[config.mk]
export PLATFORM = ihp-sg13g2
export DESIGN_NAME = isqrt_seq
export DESIGN_NICKNAME = d
export VERILOG_FILES = /design/src/rtl/isqrt_pkg.sv /design/src/rtl/isqrt_step.sv /design/src/rtl/isqrt_seq.sv
export SDC_FILE = /design/constraint.sdc
export NUM_CORES = 1
export LEC_CHECK = 0
export BUFFER_PORTS_ARGS = -buffer_cell sg13g2_buf_2
export CORE_MARGIN = 20
export CORE_UTILIZATION = 45
export DETAILED_ROUTE_END_ITERATION = 7
export PLACE_DENSITY_LB_ADDON = 0.12
export SYNTH_ARGS = -nofsm -noshare
export SYNTH_HDL_FRONTEND = slang
export SYNTH_HIERARCHICAL = 1
export SYNTH_SLANG_ARGS = --single-unit
[constraint.sdc]
create_clock -name clock -period 1.6 [get_ports clock]
set_input_delay 0.16 -clock clock [delete_from_list [all_inputs] [get_ports clock]]
set_output_delay 0.16 -clock clock [all_outputs]
set_load 0.05 [all_outputs]
[src/rtl/isqrt_pkg.sv]
// Shared types and width helpers for the sequential integer square-root block.
package isqrt_pkg;

  typedef enum logic [1:0] {
    IDLE = 2'd0,
    ITER = 2'd1,
    DONE = 2'd2
  } state_t;

  // Width of a counter that must hold values up to n/2 + 1.
  function automatic int cycle_w(input int n);
    return $clog2(n / 2 + 2);
  endfunction

endpackage

[src/rtl/isqrt_step.sv]
// One digit-by-digit square-root iteration: consumes one operand bit-pair.
module isqrt_step #(
  parameter int RW = 4
) (
  input  logic [RW+1:0] rem_i,
  input  logic [RW-1:0] root_i,
  input  logic [1:0]    pair_i,
  output logic [RW+1:0] rem_o,
  output logic [RW-1:0] root_o
);

  logic [RW+1:0] rem_sh;
  logic [RW+1:0] trial;
  logic          take;

  // The discarded top bits of rem<<2 and root<<1 are always zero mid-iteration.
  always_comb begin
    rem_sh = (rem_i << 2) | {{RW{1'b0}}, pair_i};
    trial  = {root_i, 2'b01};
    take   = (rem_sh >= trial);
    rem_o  = take ? (rem_sh - trial) : rem_sh;
    root_o = (root_i << 1) | {{(RW-1){1'b0}}, take};
  end

endmodule

[src/rtl/isqrt_seq.sv]
// Sequential floor(sqrt) unit: one result bit per clock, IDLE -> ITER -> DONE.
module isqrt_seq
  import isqrt_pkg::*;
#(
  parameter int N          = 8,
  parameter int EARLY_EXIT = 0
) (
  input  logic                         clock,
  input  logic                         reset,
  input  logic                         start,
  input  logic [N-1:0]                 data_in,
  output logic                         busy,
  output logic                         done,
  output logic [N/2-1:0]               data_out,
  output logic [N/2:0]                 remainder,
  output logic [$clog2(N/2+2)-1:0]     cycles
);

  localparam int RW  = N / 2;
  localparam int CW  = cycle_w(N);
  localparam int RW1 = RW + 1;

  state_t          state_q, state_d;
  logic [N-1:0]    opnd_q, opnd_d;
  logic [RW-1:0]   root_q, root_d, root_nx;
  logic [RW+1:0]   rem_q, rem_d, rem_nx;
  logic [CW-1:0]   cycles_q, cycles_d;

  isqrt_step #(.RW(RW)) u_step (
    .rem_i  (rem_q),
    .root_i (root_q),
    .pair_i (opnd_q[N-1:N-2]),
    .rem_o  (rem_nx),
    .root_o (root_nx)
  );

  always_comb begin
    state_d  = state_q;
    opnd_d   = opnd_q;
    root_d   = root_q;
    rem_d    = rem_q;
    cycles_d = cycles_q;
    case (state_q)
      IDLE, DONE: begin
        if (start) begin
          opnd_d   = data_in;
          root_d   = '0;
          rem_d    = '0;
          cycles_d = '0;
          state_d  = ITER;
          if ((EARLY_EXIT != 0) && (data_in == '0)) begin
            cycles_d = CW'(1);
            state_d  = DONE;
          end
        end
      end
      ITER: begin
        // Operand shifts left so the next bit-pair is always at the top.
        opnd_d   = opnd_q << 2;
        root_d   = root_nx;
        rem_d    = rem_nx;
        cycles_d = cycles_q + CW'(1);
        if (cycles_q == CW'(RW - 1)) begin
          state_d = DONE;
        end
      end
      default: state_d = IDLE;
    endcase
  end

  always_ff @(posedge clock) begin
    if (!reset) begin
      state_q  <= IDLE;
      opnd_q   <= '0;
      root_q   <= '0;
      rem_q    <= '0;
      cycles_q <= '0;
    end else begin
      state_q  <= state_d;
      opnd_q   <= opnd_d;
      root_q   <= root_d;
      rem_q    <= rem_d;
      cycles_q <= cycles_d;
    end
  end

  assign busy      = (state_q == ITER);
  assign done      = (state_q == DONE);
  assign data_out  = root_q;
  assign remainder = RW1'(rem_q);
  assign cycles    = cycles_q;

endmodule

[ihp-sg13g2_excerpts/config.mk]
# Excerpt of ihp-sg13g2/config.mk
# The design's config.mk overrides what is set with ?=.
export DONT_USE_CELLS += \
sg13g2_lgcp_1 \
sg13g2_sighold \
sg13g2_slgcp_1 \
sg13g2_dfrbp_2
export MIN_ROUTING_LAYER    ?= Metal2
export MAX_ROUTING_LAYER    ?= Metal5
[ihp-sg13g2_excerpts/tech.lef]
# Excerpt of ihp-sg13g2/lef/sg13g2_tech.lef
LAYER Metal1
  TYPE ROUTING ;
  DIRECTION HORIZONTAL ;
  PITCH 0.42 ;
  WIDTH 0.16 ;
END Metal1
LAYER Metal2
  TYPE ROUTING ;
  DIRECTION VERTICAL ;
  PITCH 0.48 ;
  WIDTH 0.20 ;
END Metal2
LAYER Metal3
  TYPE ROUTING ;
  DIRECTION HORIZONTAL ;
  PITCH 0.42 ;
  WIDTH 0.20 ;
END Metal3
LAYER Metal4
  TYPE ROUTING ;
  DIRECTION VERTICAL ;
  PITCH 0.48 ;
  WIDTH 0.20 ;
END Metal4
LAYER Metal5
  TYPE ROUTING ;
  DIRECTION HORIZONTAL ;
  PITCH 0.42 ;
  WIDTH 0.20 ;
END Metal5
# Excerpt of ihp-sg13g2/lef/sg13g2_stdcell.lef
SITE CoreSite
  CLASS CORE ;
  SIZE 0.48 BY 3.78 ;
END CoreSite
[ihp-sg13g2_excerpts/setRC.tcl]
# Excerpt of ihp-sg13g2/setRC.tcl
# Resistance in kohm and capacitance in pF, per um of wire. Final timing uses extracted values instead.
set_layer_rc -layer Metal2 -resistance 2.53519E-03 -capacitance 1.69121E-04
set_layer_rc -layer Metal3 -resistance 1.54329E-03 -capacitance 1.82832E-04
set_layer_rc -layer Metal4 -resistance 6.31424E-04 -capacitance 1.66454E-04
set_layer_rc -layer Metal5 -resistance 6.84051E-04 -capacitance 8.57431E-05
set_wire_rc -signal -resistance 2.07259E-03 -capacitance 1.73072E-04
set_wire_rc -clock -resistance 2.48603E-03 -capacitance 1.44812E-04
[ihp-sg13g2_excerpts/cells.lib]
/* An excerpt, not the whole library; the values are those that the flow read. Cells: for some kinds
   of gate, the type with the most total area after synthesis of the first run. Some cells of the
   worst setup path after layout of the first run are included. Delay tables are given for some arcs
   of that path, cut to the rows and columns near its slews and loads. Where several tables fit an
   arc's edges, the slowest sets its delay; tables that set no delay on this path are left out. The
   other tables are samples, cut to their first index points. Other cells, attributes and tables are
   omitted. */
/* ihp-sg13g2/lib/sg13g2_stdcell_typ_1p20V_25C.lib */
library (sg13g2_stdcell_typ_1p20V_25C) {
  delay_model : table_lookup;
  capacitive_load_unit (1,pf);
  leakage_power_unit : "1pW";
  time_unit : "1ns";
  voltage_unit : "1V";
  input_threshold_pct_fall : 50;
  input_threshold_pct_rise : 50;
  nom_temperature : 25;
  nom_voltage : 1.2;
  output_threshold_pct_fall : 50;
  output_threshold_pct_rise : 50;
  slew_lower_threshold_pct_fall : 20;
  slew_lower_threshold_pct_rise : 20;
  slew_upper_threshold_pct_fall : 80;
  slew_upper_threshold_pct_rise : 80;
  operating_conditions (sg13g2_stdcell_typ_1p20V_25C) {
    process : 1;
    temperature : 25;
    voltage : 1.2;
  }
  lu_table_template (TIMING_DELAY_7x7ds1) {
    variable_1 : input_net_transition;
    variable_2 : total_output_net_capacitance;
  }
  power_lut_template (passive_POWER_7x1ds1) {
    variable_1 : input_transition_time;
  }
  cell (sg13g2_a221oi_1) {
    area : 14.5152;
    pin (Y) {
      direction : "output";
      function : "!((A1*A2)+(B1*B2)+C1)";
      timing () {
        related_pin : "C1";
        timing_sense : negative_unate;
        timing_type : combinational;
        when : "(!A1 * !A2 * B1 * !B2)";
        cell_rise (TIMING_DELAY_7x7ds1) {
          index_1 ("0.0186, 0.0966, 0.174, 0.3294");
          index_2 ("0.001, 0.0234, 0.039");
          values ( \
            "0.0608354, 0.227885, 0.341697", \
            "0.0892334, 0.26018, 0.37449", \
            "0.109292, 0.292247, 0.406441", \
            "0.137198, 0.353747, 0.473468" \
          );
        }
        cell_fall (TIMING_DELAY_7x7ds1) {
          index_1 ("0.0186, 0.0966, 0.174");
          index_2 ("0.001, 0.0234");
          values ( \
            "0.0251661, 0.0766591", \
            "0.0502462, 0.123242", \
            "0.0637931, 0.158347" \
          );
        }
      }
    }
    pin (A1) {
      direction : "input";
      capacitance : 0.00296655;
    }
    pin (A2) {
      direction : "input";
      capacitance : 0.00300247;
    }
    pin (B1) {
      direction : "input";
      capacitance : 0.00292453;
    }
    pin (B2) {
      direction : "input";
      capacitance : 0.00302059;
    }
    pin (C1) {
      direction : "input";
      capacitance : 0.0028559;
    }
  }
  cell (sg13g2_a22oi_1) {
    area : 10.8486;
    cell_leakage_power : 138.865;
    pin (Y) {
      direction : "output";
      function : "!((A1*A2)+(B1*B2))";
    }
    pin (A1) {
      direction : "input";
      capacitance : 0.00310361;
    }
    pin (A2) {
      direction : "input";
      capacitance : 0.00309569;
    }
    pin (B1) {
      direction : "input";
      capacitance : 0.00303787;
    }
    pin (B2) {
      direction : "input";
      capacitance : 0.00301539;
    }
  }
  cell (sg13g2_dfrbpq_1) {
    area : 48.9888;
    cell_leakage_power : 510.516;
    pin (Q) {
      direction : "output";
      function : "IQ";
      timing () {
        related_pin : "CLK";
        timing_sense : non_unate;
        timing_type : rising_edge;
        cell_rise (TIMING_DELAY_7x7ds1) {
          index_1 ("0.0186, 0.0966");
          index_2 ("0.001, 0.0234, 0.039");
          values ( \
            "0.156312, 0.221556, 0.264872", \
            "0.193883, 0.259702, 0.303134" \
          );
        }
      }
    }
    pin (CLK) {
      direction : "input";
      capacitance : 0.00276968;
      internal_power () {
        rise_power (passive_POWER_7x1ds1) {
          index_1 ("0.0186, 0.0966, 0.174");
          values ( \
            "0.0110468, 0.0106605, 0.0106869" \
          );
        }
      }
    }
    pin (D) {
      direction : "input";
      capacitance : 0.00141962;
    }
    pin (RESET_B) {
      direction : "input";
      capacitance : 0.00508666;
    }
    ff (IQ,IQN) {
      clear : "RESET_B'";
      clocked_on : "CLK";
      next_state : "D";
    }
  }
  cell (sg13g2_mux2_1) {
    area : 18.144;
    cell_leakage_power : 246.339;
    pin (X) {
      direction : "output";
      function : "(!S*A0)+(S*A1)";
    }
    pin (A0) {
      direction : "input";
      capacitance : 0.00278055;
    }
    pin (A1) {
      direction : "input";
      capacitance : 0.00288461;
    }
    pin (S) {
      direction : "input";
      capacitance : 0.00505031;
    }
  }
  cell (sg13g2_nand3_1) {
    area : 9.072;
    pin (Y) {
      direction : "output";
      function : "!(A*B*C)";
      timing () {
        related_pin : "A";
        timing_sense : negative_unate;
        timing_type : combinational;
        cell_fall (TIMING_DELAY_7x7ds1) {
          index_1 ("0.0186, 0.0966");
          index_2 ("0.001, 0.0234");
          values ( \
            "0.0439296, 0.180243", \
            "0.0694206, 0.217081" \
          );
        }
      }
    }
    pin (A) {
      direction : "input";
      capacitance : 0.00287977;
    }
    pin (B) {
      direction : "input";
      capacitance : 0.00300949;
    }
    pin (C) {
      direction : "input";
      capacitance : 0.00297917;
    }
  }
  cell (sg13g2_nor2b_1) {
    area : 9.072;
    pin (Y) {
      direction : "output";
      function : "!(A+!B_N)";
      timing () {
        related_pin : "B_N";
        timing_sense : positive_unate;
        timing_type : combinational;
        cell_rise (TIMING_DELAY_7x7ds1) {
          index_1 ("0.0186, 0.0966, 0.174");
          index_2 ("0.001, 0.0234");
          values ( \
            "0.0718906, 0.203199", \
            "0.105429, 0.236985", \
            "0.126989, 0.258726" \
          );
        }
      }
    }
    pin (A) {
      direction : "input";
      capacitance : 0.00292348;
    }
    pin (B_N) {
      direction : "input";
      capacitance : 0.00226593;
    }
  }
  cell (sg13g2_or3_2) {
    area : 14.5152;
    pin (X) {
      direction : "output";
      function : "(A+B+C)";
      timing () {
        related_pin : "B";
        timing_sense : positive_unate;
        timing_type : combinational;
        cell_rise (TIMING_DELAY_7x7ds1) {
          index_1 ("0.3294, 0.6408, 1.263");
          index_2 ("0.001, 0.0468");
          values ( \
            "0.187132, 0.267618", \
            "0.249438, 0.33874", \
            "0.33522, 0.441867" \
          );
        }
      }
    }
    pin (A) {
      direction : "input";
      capacitance : 0.00258569;
    }
    pin (B) {
      direction : "input";
      capacitance : 0.00252154;
    }
    pin (C) {
      direction : "input";
      capacitance : 0.00239671;
    }
  }
}
* Cells and area after synthesis of the first run, for the excerpt's cell types
** Instances and area
- dfrbpq_1 :: number 23, area 1126.7 um^2
- mux2_1 :: number 9, area 163.3 um^2
- a22oi_1 :: number 13, area 141.0 um^2
- nor2b_1 :: number 15, area 136.1 um^2
- a221oi_1 :: number 3, area 43.5 um^2
- or3_2 :: number 2, area 29.0 um^2
- nand3_1 :: number 3, area 27.2 um^2
- other types (23) :: number 85, area 789.3 um^2
- all cells :: number 153, area 2456.2 um^2

* Cell delays on the worst setup path of the routed design of the first run
Loads are pin plus wire capacitance. Wire resistance can move a delay away from a plain table lookup.
** Launch
- Kind :: reg2reg
- Clock arrival at the launching flip-flop :: 0.1923 ns
** Arcs
- dfrbpq_1 :: pins CLK->Q, edge in and out rise->rise, wire delay to the input 0.0000 ns, input slew 0.0443 ns, fanout 7, load capacitance 0.0275 pF, cell delay 0.2452 ns, arrival at the output 0.4376 ns
- nor2b_1 :: pins B_N->Y, edge in and out rise->rise, wire delay to the input 0.0005 ns, input slew 0.1173 ns, fanout 2, load capacitance 0.0100 pF, cell delay 0.1642 ns, arrival at the output 0.6023 ns
- a221oi_1 :: pins C1->Y, edge in and out rise->fall, wire delay to the input 0.0001 ns, input slew 0.1068 ns, fanout 3, load capacitance 0.0135 pF, cell delay 0.0942 ns, arrival at the output 0.6966 ns
- a221oi_1 :: pins C1->Y, edge in and out fall->rise, wire delay to the input 0.0001 ns, input slew 0.1254 ns, fanout 5, load capacitance 0.0237 pF, cell delay 0.2744 ns, arrival at the output 0.9711 ns
- or3_2 :: pins B->X, edge in and out rise->rise, wire delay to the input 0.0002 ns, input slew 0.3493 ns, fanout 1, load capacitance 0.0057 pF, cell delay 0.1994 ns, arrival at the output 1.1707 ns
- nand3_1 :: pins A->Y, edge in and out rise->fall, wire delay to the input 0.0000 ns, input slew 0.0392 ns, fanout 1, load capacitance 0.0073 pF, cell delay 0.0898 ns, arrival at the output 1.2605 ns
- a22oi_1 :: pins A1->Y, edge in and out fall->rise, wire delay to the input 0.0001 ns, input slew 0.0879 ns, fanout 1, load capacitance 0.0056 pF, cell delay 0.1070 ns, arrival at the output 1.3676 ns
- nor2b_1 :: pins A->Y, edge in and out rise->fall, wire delay to the input 0.0001 ns, input slew 0.0912 ns, fanout 1, load capacitance 0.0033 pF, cell delay 0.0494 ns, arrival at the output 1.4170 ns
** At the end point
- Arrival time :: 1.4170 ns
- Required time :: 1.6772 ns
- Slack :: 0.2602 ns

==> summary.md, run 1 <==
| Metric | Value |
|---|---|
| Ratio of cells with drive above 1 in the final layout | `18.7%` |
| Hold WC Path Type | `primary input to flop` |
| Initial Util | `47.7%` |
| Yosys warnings | `4` |
| Min cycle time layout | `1.34 ns` |
| HPWL after DPL | `roughly 3000 µm` |
| Clock Pin Slew Worst Setup and Hold Paths | `0.04 ns` |
| H-tree lvl count | `2` |
| I/O pins | `25` |
| Worst Hold Depth | `2` |
| Register area | `1080 µm²` |
| Worst slew pin tran | `0.349 ns` |
| TAP cells | `0` |
| Drt drc | `0` |
| Final Hold Viols | `0` |
| Largest net degree at the start of global routing | `9` |
| First-pass GRT wire length | `6050 µm` |
| Setup Buffers After CTS | `0` |
| Global Route Metal4 Usage | `0.195%` |
| Final Routed Wirelength | `3750 µm` |
| WS Path Type | `flop to flop` |
| PortBufs | `24` |
| Vias/cell | `between 5 and 6` |
| Worst slew margin | `86.1%` |
| CTS Buf Count | `5` |
| P_sw | `about 280 µW` |
| Initial DRC count | `79` |
| Pint | `approximately 1000 µW` |
| Status | `finished clean` |
| Final nets | `198` |
| Global-route Metal2 utilization | `12.4%` |
| Die area | `12,500 µm²` |
| Setup TNS | `0 ns` |
| Pleak | `0.141 µW` |
| P per Cell Area | `480 nW/µm²` |
| Switching Share | `21.6%` |
| TritonRoute pass-1 iters | `4` |
| # rows | `18` |
| RSZ-0062 raised after global routing | `no` |
| All-Layer GR Usage | `roughly 4.5%` |
| Core area | `4830 µm²` |
| Skew-Pair Late Insertion Delay | `between 0.15 and 0.2 ns` |
| Final setup vio count | `0` |
| Via Count | `996` |
| WL Metal2 | `about 2000 µm` |
| Worst reg2reg path depth | `7` |
| Layer with the highest usage | `Metal2` |
| Share of power burned in registers | `62.8%` |
| Max-fanout violation count | `0` |
| Hold-fix buffers, CTS | `0` |
| Initial antenna violation count | `0` |
| Number of global-route vias before repair | `between 1,000 and 1,500` |
| Root buf cell | `buf_4` |
| Worst setup EP type | `flop` |
| FILL cells | `302` |
| CTS tree | `built` |
| Comb pwr share | `18.2%` |
| Post-DR wirelength/cell | `around 20 µm` |
| CTS Sinks | `22` |
| Chip Width | `112 µm` |
| Synthesized instance count | `142` |
| Die height | `112 µm` |
| Critical Path AT | `1.42 ns` |
| DRT antenna net count | `0` |
| Area of the multi-input gates | `1020 µm²` |
| Worst Skew | `0.00384 ns` |
| Power Total | `1280 µW` |
| Synthesized area | `2310 µm²` |
| Metal4 wire len | `120 µm` |
| Clock power share | `19.0%` |
| Avg Synthesized Cell Area | `~16 µm²` |
| RePlAce Congestion | `0.502` |
| Worst Setup Start Kind | `flop` |
| F_max | `0.746 GHz` |
| Crit-path max FO | `7` |
| Post_cts resized | `0` |
| VDD IR max | `4.70 mV` |
| Final critical-path share of the clock period | `83.7%` |
| WP data required | `1.68 ns` |
| P&R area growth vs syn | `16.0%` |
| Clock Path Buffers | `2` |
| Fin. max-slew vios | `0` |
| Antenna diode count | `0` |
| Routed wl Metal3 | `1610 µm` |
| Global route total overflow | `0` |
| Max Cap Viol | `0` |
| Metal3 Use GR | `6.25%` |
## final cells by class
type                            instances  share of cell area, %
Clock buffer                            5                   2.71
Clock inverter                          2                  0.407
Inverter                                8                   2.10
Multi-Input combinational cell         96                   38.2
Sequential cell                        22                   40.3
Tie cell                               22                   5.97
Timing Repair Buffer                   32                   10.3
## final timing paths
kind | start | endpoint | slack (ns)
worst max-delay path | rem_q[0] | rem_q[2] | 0.26
worst min-delay path | reset | rem_q[1] | 0.14
worst max register to register | rem_q[0] | rem_q[2] | 0.26
worst min register to register | opnd_q[0] | opnd_q[0] | 0.31
## stage by stage
step | hold slack, ns | std cells | area, µm² | utilization, % | worst slack (ns)
6_report | 0.140 | 187 | 2670 | 55.3 | 0.260
5_1_grt | 0.138 | 187 | 2670 | 55.3 | 0.163
4_1_cts | 0.140 | 187 | 2670 | 55.3 | 0.292
3_5_place_dp | 0.304 | 180 | 2590 | 53.6 | 0.311
3_3_place_gp | 0.298 | 180 | 2590 | 53.6 | 0.405
2_1_floorplan | 0.247 | 163 | 2460 | - | 0.323
## worst max-delay path, stage by stage (launching register included)
cell      delay [ns]
dfrbpq_1        0.25
nor2b_1         0.16
a221oi_1        0.09
a221oi_1        0.27
or3_2           0.20
nand3_1         0.09
a22oi_1         0.11
nor2b_1         0.05
## cells in the final DEF (no fill, tap or decap), types with 5 or more instances in the layout
cell type,n
o21ai_1,12
xnor2_1,5
buf_4,5
inv_1,9
nor2b_1,14
tiehi,22
buf_1,8
buf_2,24
nor2_1,15
a22oi_1,12
dfrbpq_1,22
mux2_1,9
## sequential cells by signal, indices dropped and copies added (netlist names)
| name | flops |
|---|---|
| opnd_q | 8 |
| rem_q | 5 |
| data_out | 4 |
| cycles | 3 |
| state_q | 2 |
## power groups by stage
stage          clock network, µW  logic, µW  registers [µW]
6_report                     244        233             805
4_1_cts                      249        233             806
2_1_floorplan                  0        189             819
5_1_grt                      271        256             808
3_3_place_gp                   0        229             814
3_5_place_dp                   0        232             815
## layer usage
layer,vias up,part of all wire [%]
Metal2,414,54
Metal3,26,43
Metal1,556,-
Metal5,-,0
Metal4,0,3.2
Power figures use the tool's default switching activity.
==> inputs of run 2 (changes only) <==
==> constraint.sdc (replaced) <==
create_clock -name clock -period 1.16 [get_ports clock]
set_input_delay 0.116 -clock clock [delete_from_list [all_inputs] [get_ports clock]]
set_output_delay 0.116 -clock clock [all_outputs]
set_load 0.05 [all_outputs]
==> run 2 against run 1 <==
Effect of this change:
- the run now ends with setup timing unresolved
- largest cell class unchanged
- sequential share of layout area decreased by 2.0 points
- critical path type unchanged
- setup slack got worse by 0.34 ns
- first-iteration DRC count decreased by 5.1%
==> summary.md, run 2 (same netlist as run 1, synthesis figures left out) <==
| Metric | Value |
|---|---|
| Status | `finished, violations left` |
| Failing checks | `setup timing` |
| Hold_ws | `0.109 ns` |
| TAP cells | `0` |
| P&R area growth vs syn | `22.7%` |
| Chip Width | `112 µm` |
| PortBufs | `24` |
| DP Worst Slack | `-0.0347 ns` |
| Number of global-route vias before repair | `1,101` |
| Fin. max-slew vios | `0` |
| P per Cell Area | `635 nW/µm²` |
| VDD IR max | `4.93 mV` |
| Initial Util | `a little under half` |
| Crit-path max FO | `5` |
| Largest register by flop count | `opnd_q` |
| Dpl cells | `roughly 200` |
| Critical Path AT | `1.31 ns` |
| Area after DPL | `2710 µm²` |
| Post-DR wirelength/cell | `19.7 µm` |
| Clock Path Buffers | `2` |
| Hold WC Path Type | `primary input to flop` |
| Final Routed Wirelength | `4030 µm` |
| Crit path setup slack, layout | `-0.0833 ns` |
| H-tree lvl count | `2` |
| Register area | `roughly 1100 µm²` |
| CTS tree | `built` |
| Worst slew pin tran | `~0.32 ns` |
| Setup TNS | `-0.300 ns` |
| F_max | `0.804 GHz` |
| Worst Skew | `0.00178 ns` |
| Initial DRC count | `75` |
| Most used cell, CP | `a221oi_1` |
| CTS Sinks | `22` |
| Antenna diode count | `0` |
| Die height | `112 µm` |
| Via Count | `1,076` |
| Final nets | `216` |
| First-pass GRT wire length | `~6500 µm` |
| Area of the multi-input gates | `around 1000 µm²` |
| Root buf cell | `buf_4` |
| Ratio of cells with drive above 1 in the final layout | `21.0%` |
| I/O pins | `25` |
| WS Path Type | `flop to flop` |
| Worst setup EP type | `flop` |
| CP Cell Sequence | `nand2b_1, a221oi_1, a221oi_1, o21ai_1, xnor2_1, a22oi_1, nor2b_1` |
| RePlAce Congestion | `around 0.50` |
| Commonest non-fill, non-tap cell in the layout | `buf_2` |
| Skew-Pair Late Insertion Delay | `0.19 ns` |
| WP data required | `1.23 ns` |
| Largest net degree at the start of global routing | `9` |
| # rows | `18` |
| Slowest CP cell | `a221oi_1` |
| Design Area, Final | `2830 µm²` |
| Die area | `12,500 µm²` |
| Non-Filler Instances | `205` |
| HPWL after DPL | `3200 µm` |
| Commonest non-fill, non-tap cells in the layout | `buf_2 (25), buf_1 (24), tiehi (22), dfrbpq_1 (18), nor2_1 (15)` |
| Vias/cell | `~5.2` |
| Final Hold Viols | `0` |
| Worst Setup Start Kind | `flop` |
| Worst slew margin | `between 80% and 90%` |
| DRT antenna net count | `0` |
| Max incr delay on CP | `0.24 ns` |
| RSZ-0062 raised after global routing | `yes` |
| Max-fanout violation count | `0` |
| All-Layer GR Usage | `roughly 4.7%` |
| Final setup vio count | `5` |
| Core area | `4830 µm²` |
| Min cycle time layout | `1.24 ns` |
| TritonRoute pass-1 iters | `4` |
| Global route total overflow | `0` |
| CTS Buf Count | `5` |
| Final critical-path share of the clock period | `107%` |
| Clock Pin Slew Worst Setup and Hold Paths | `approximately 0.040 ns` |
| Drt drc | `0` |
| Max Cap Viol | `0` |
| FILL cells | `287` |
| Initial antenna violation count | `0` |
| Max reg flops | `8` |
| Pleak | `0.135 µW` |
## run 2: layout make-up
class | count | area share (%)
sequential | 22 | 38.3
multi-input combinational | 96 | 36.4
timing repair buffer | 50 | 14.7
tie | 22 | 5.64
clock buffer | 5 | 2.56
inverter | 8 | 1.99
clock inverter | 2 | 0.385
## run 2: metal layers
metal   track usage (%)  share of wire, %  wire (µm)
Metal2             13.3                56       2240
Metal3             6.60                41       1640
Metal4                0               3.8        152
Metal5                0                 0          0
## run 2: path summary, 6_finish.rpt
path             start          to  slack, ns  cells past startpoint
max           rem_q[0]    rem_q[3]      -0.08                      7
min              reset  state_q[1]       0.11                      2
max reg2reg   rem_q[0]    rem_q[3]      -0.08                      7
min reg2reg  opnd_q[0]   opnd_q[0]       0.32                      2
## run 2: per-stage QoR
step / utilization, % / total power [µW]
2_1_floorplan: - / 1390
3_3_place_gp: 56.0 / 1460
3_5_place_dp: 56.0 / 1470
4_1_cts: 58.0 / 1800
5_1_grt: 58.6 / 1870
6_report: 58.6 / 1800
## run 2: where the power goes
part           switching, µW  internal [µW]  total, µW
Clock                    167            164        331
Sequential              19.1           1090       1100
Combinational            199            161        360
Total                    386           1410       1800
## run 2: repair_timing
item,4_1_cts,5_1_grt
hold buffers,0,0
setup endpoints to repair,6,7
gates resized for setup,2,4
setup buffers,1,2
pin swaps,6,4
## run 2: critical path, delay by kind of cell, from the launching register on
| family | cells | cell delay, ns |
|---|---|---|
| flip-flops | 1 | 0.19 |
| AO/OA/AOI/OAI | 4 | 0.64 |
| XOR/XNOR | 1 | 0.12 |
| AND/OR/NAND/NOR | 2 | 0.17 |
==> inputs of run 3 (changes only) <==
--- a/config.mk
+++ b/config.mk
@@ -6,10 +6,12 @@
 export NUM_CORES = 1
 export LEC_CHECK = 0
 export BUFFER_PORTS_ARGS = -buffer_cell sg13g2_buf_2
+export CAP_MARGIN = 20
 export CORE_MARGIN = 20
 export CORE_UTILIZATION = 45
 export DETAILED_ROUTE_END_ITERATION = 7
 export PLACE_DENSITY_LB_ADDON = 0.12
+export RECOVER_POWER = 100
 export SYNTH_ARGS = -nofsm -noshare
 export SYNTH_HDL_FRONTEND = slang
 export SYNTH_HIERARCHICAL = 1
==> run 3 against run 2 <==
Effect of this change:
- the run still ends with setup timing unresolved
- cell count did not move
- sequential share of layout area grew 0.22 points
- critical endpoint unchanged
- utilization decreased by 0.34 points
- setup slack gained 0.0023 ns
- global-route usage unchanged
==> summary.md, run 3 (same netlist as run 1, synthesis figures left out) <==
| Metric | Value |
|---|---|
| Global route total overflow | `0` |
| RR Startpoint | `rem_q[0]` |
| Final nets | `216` |
| P per Cell Area | `around 640 nW/µm²` |
| Final setup vio count | `5` |
| Setup TNS | `-0.284 ns` |
| Largest register by flop count | `opnd_q` |
| Via Count | `between 1,000 and 1,500` |
| Max-fanout violation count | `0` |
| Dpl cells | `about 200` |
| Max Cap Viol | `0` |
| Largest net degree at the start of global routing | `9` |
| TAP cells | `0` |
| Min cycle time layout | `between 1 and 1.5 ns` |
| WS Path Type | `flop to flop` |
| Crit-path max FO | `5` |
| Reg2reg setup slack | `-0.08 ns` |
| Drt drc | `0` |
| Worst slew margin | `between 80 and 90%` |
| Design Area, Final | `roughly 2800 µm²` |
| Commonest non-fill, non-tap cell in the layout | `buf_1` |
| PortBufs | `24` |
| Slowest CP cell | `a221oi_1` |
| Hold-fix buffers, CTS | `0` |
| Failing checks | `setup timing` |
| All-Layer GR Usage | `4.74%` |
| Critical Path AT | `1.31 ns` |
| H-tree lvl count | `2` |
| Initial antenna violation count | `0` |
| Most used cell, CP | `a221oi_1` |
| Final critical-path share of the clock period | `107%` |
| CTS tree | `built` |
| Min-delay src | `reset` |
| # rows | `18` |
| Root buf cell | `buf_4` |
| Crit path setup slack, layout | `-0.0810 ns` |
| Commonest non-fill, non-tap cells in the layout | `buf_1 (33), tiehi (22), dfrbpq_1 (18), buf_2 (16), nor2_1 (15)` |
| Core area | `4830 µm²` |
| Worst slew pin tran | `~0.32 ns` |
| I/O pins | `25` |
| FILL cells | `291` |
| First-pass GRT wire length | `6490 µm` |
| Clock Pin Slew Worst Setup and Hold Paths | `about 0.040 ns` |
| Die area | `12,500 µm²` |
| Worst reg2reg path depth | `7` |
| Clock Path Buffers | `2` |
| Fin. max-slew vios | `0` |
| VDD IR max | `4.95 mV` |
| Number of global-route vias before repair | `1,101` |
| Die height | `112 µm` |
| HPWL after DPL | `between 3000 and 4000 µm` |
| Hold WC Path Type | `primary input to flop` |
| R2r endpoint | `rem_q[3]` |
| Final Hold Viols | `0` |
| WP data required | `1.23 ns` |
| Chip Width | `between 100 and 150 µm` |
| Hold endpoint | `state_q[1]` |
| Pleak | `about 0.13 µW` |
| Skew-Pair Late Insertion Delay | `0.19 ns` |
| Max incr delay on CP | `~0.24 ns` |
| Hold_ws | `0.109 ns` |
| Area after DPL | `2710 µm²` |
| Post-DR wirelength/cell | `19.7 µm` |
| Worst Hold Depth | `2` |
| TritonRoute pass-1 iters | `4` |
| RSZ-0062 raised after global routing | `yes` |
| CTS Buf Count | `5` |
| Ratio of cells with drive above 1 in the final layout | `16.6%` |
| Initial Util | `47.7%` |
| Non-Filler Instances | `205` |
| Final Routed Wirelength | `between 4000 and 5000 µm` |
| Max reg flops | `8` |
| Worst setup EP type | `flop` |
| P&R area growth vs syn | `22.0%` |
| Worst Skew | `0.00194 ns` |
| Antenna diode count | `0` |
| DRT antenna net count | `0` |
| F_max | `0.806 GHz` |
| Initial DRC count | `48` |
| Status | `finished, violations left` |
| CTS Sinks | `22` |
| Worst Setup Start Kind | `flop` |
| CP Cell Sequence | `nand2b_1, a221oi_1, a221oi_1, o21ai_1, xnor2_1, a22oi_1, nor2b_1` |
| RePlAce Congestion | `0.505` |
| Vias/cell | `5.32` |
==> run 3: cell count changes in the layout (fill, tap and decap cells not counted) <==
cell	previous run	this run
buf_2	25	16
buf_1	24	33
==> run 3: timing repair <==
item | CTS | global route
endpoints found under the setup margin | 6 | 7
pin swaps | 6 | 4
resized for setup | 2 | 4
setup buffers | 1 | 2
==> run 3: worst max-delay path by stage <==
stage,from,end,depth (start not counted)
after floorplan,data_out[0],rem_q[4],7
after global placement,opnd_q[6],rem_q[1],7
after detailed placement,rem_q[0],rem_q[3],7
after CTS,rem_q[0],rem_q[3],7
after global routing,rem_q[0],rem_q[3],7
final,rem_q[0],rem_q[3],7
==> run 3: area by class of cell <==
type | count | area [µm²] | share of cell area (%)
Sequential cell | 22 | 1090 | 38.6
Multi-Input combinational cell | 96 | 1030 | 36.6
Timing Repair Buffer | 50 | 399 | 14.2
Tie cell | 22 | 160 | 5.67
Clock buffer | 5 | 72.6 | 2.58
Inverter | 8 | 56.2 | 2.00
Clock inverter | 2 | 10.9 | 0.387
==> run 3: where the power goes <==
part | total [µW] | switching, µW | internal, µW
combinational | 356 | 199 | 157
clock | 331 | 167 | 164
sequential | 1100 | 19.2 | 1090
==> run 3: per-stage QoR <==
step	worst slack, ns	power, µW	util, %
final	-0.0810	1790	58.2
after CTS	-0.0580	1800	58.0
after global placement	0.00256	1460	56.0
after floorplan	0.00620	1390	-
after detailed placement	-0.0347	1470	56.0
after global routing	-0.148	1870	58.2
==> run 3: critical path: cells and delay by family (launching register included) <==
family          cells  cell delay (ns)
compound gates      4             0.64
simple gates        2             0.18
flops               1             0.19
xor+xnor            1             0.12
==> run 3: metal layers <==
metal / vias up / routed length, µm / track usage (%)
Metal1: 590 / - / -
Metal4: 0 / 143 / 0
Metal3: 32 / 1640 / 6.60
Metal2: 468 / 2250 / 13.3
Metal5: - / 0 / 0
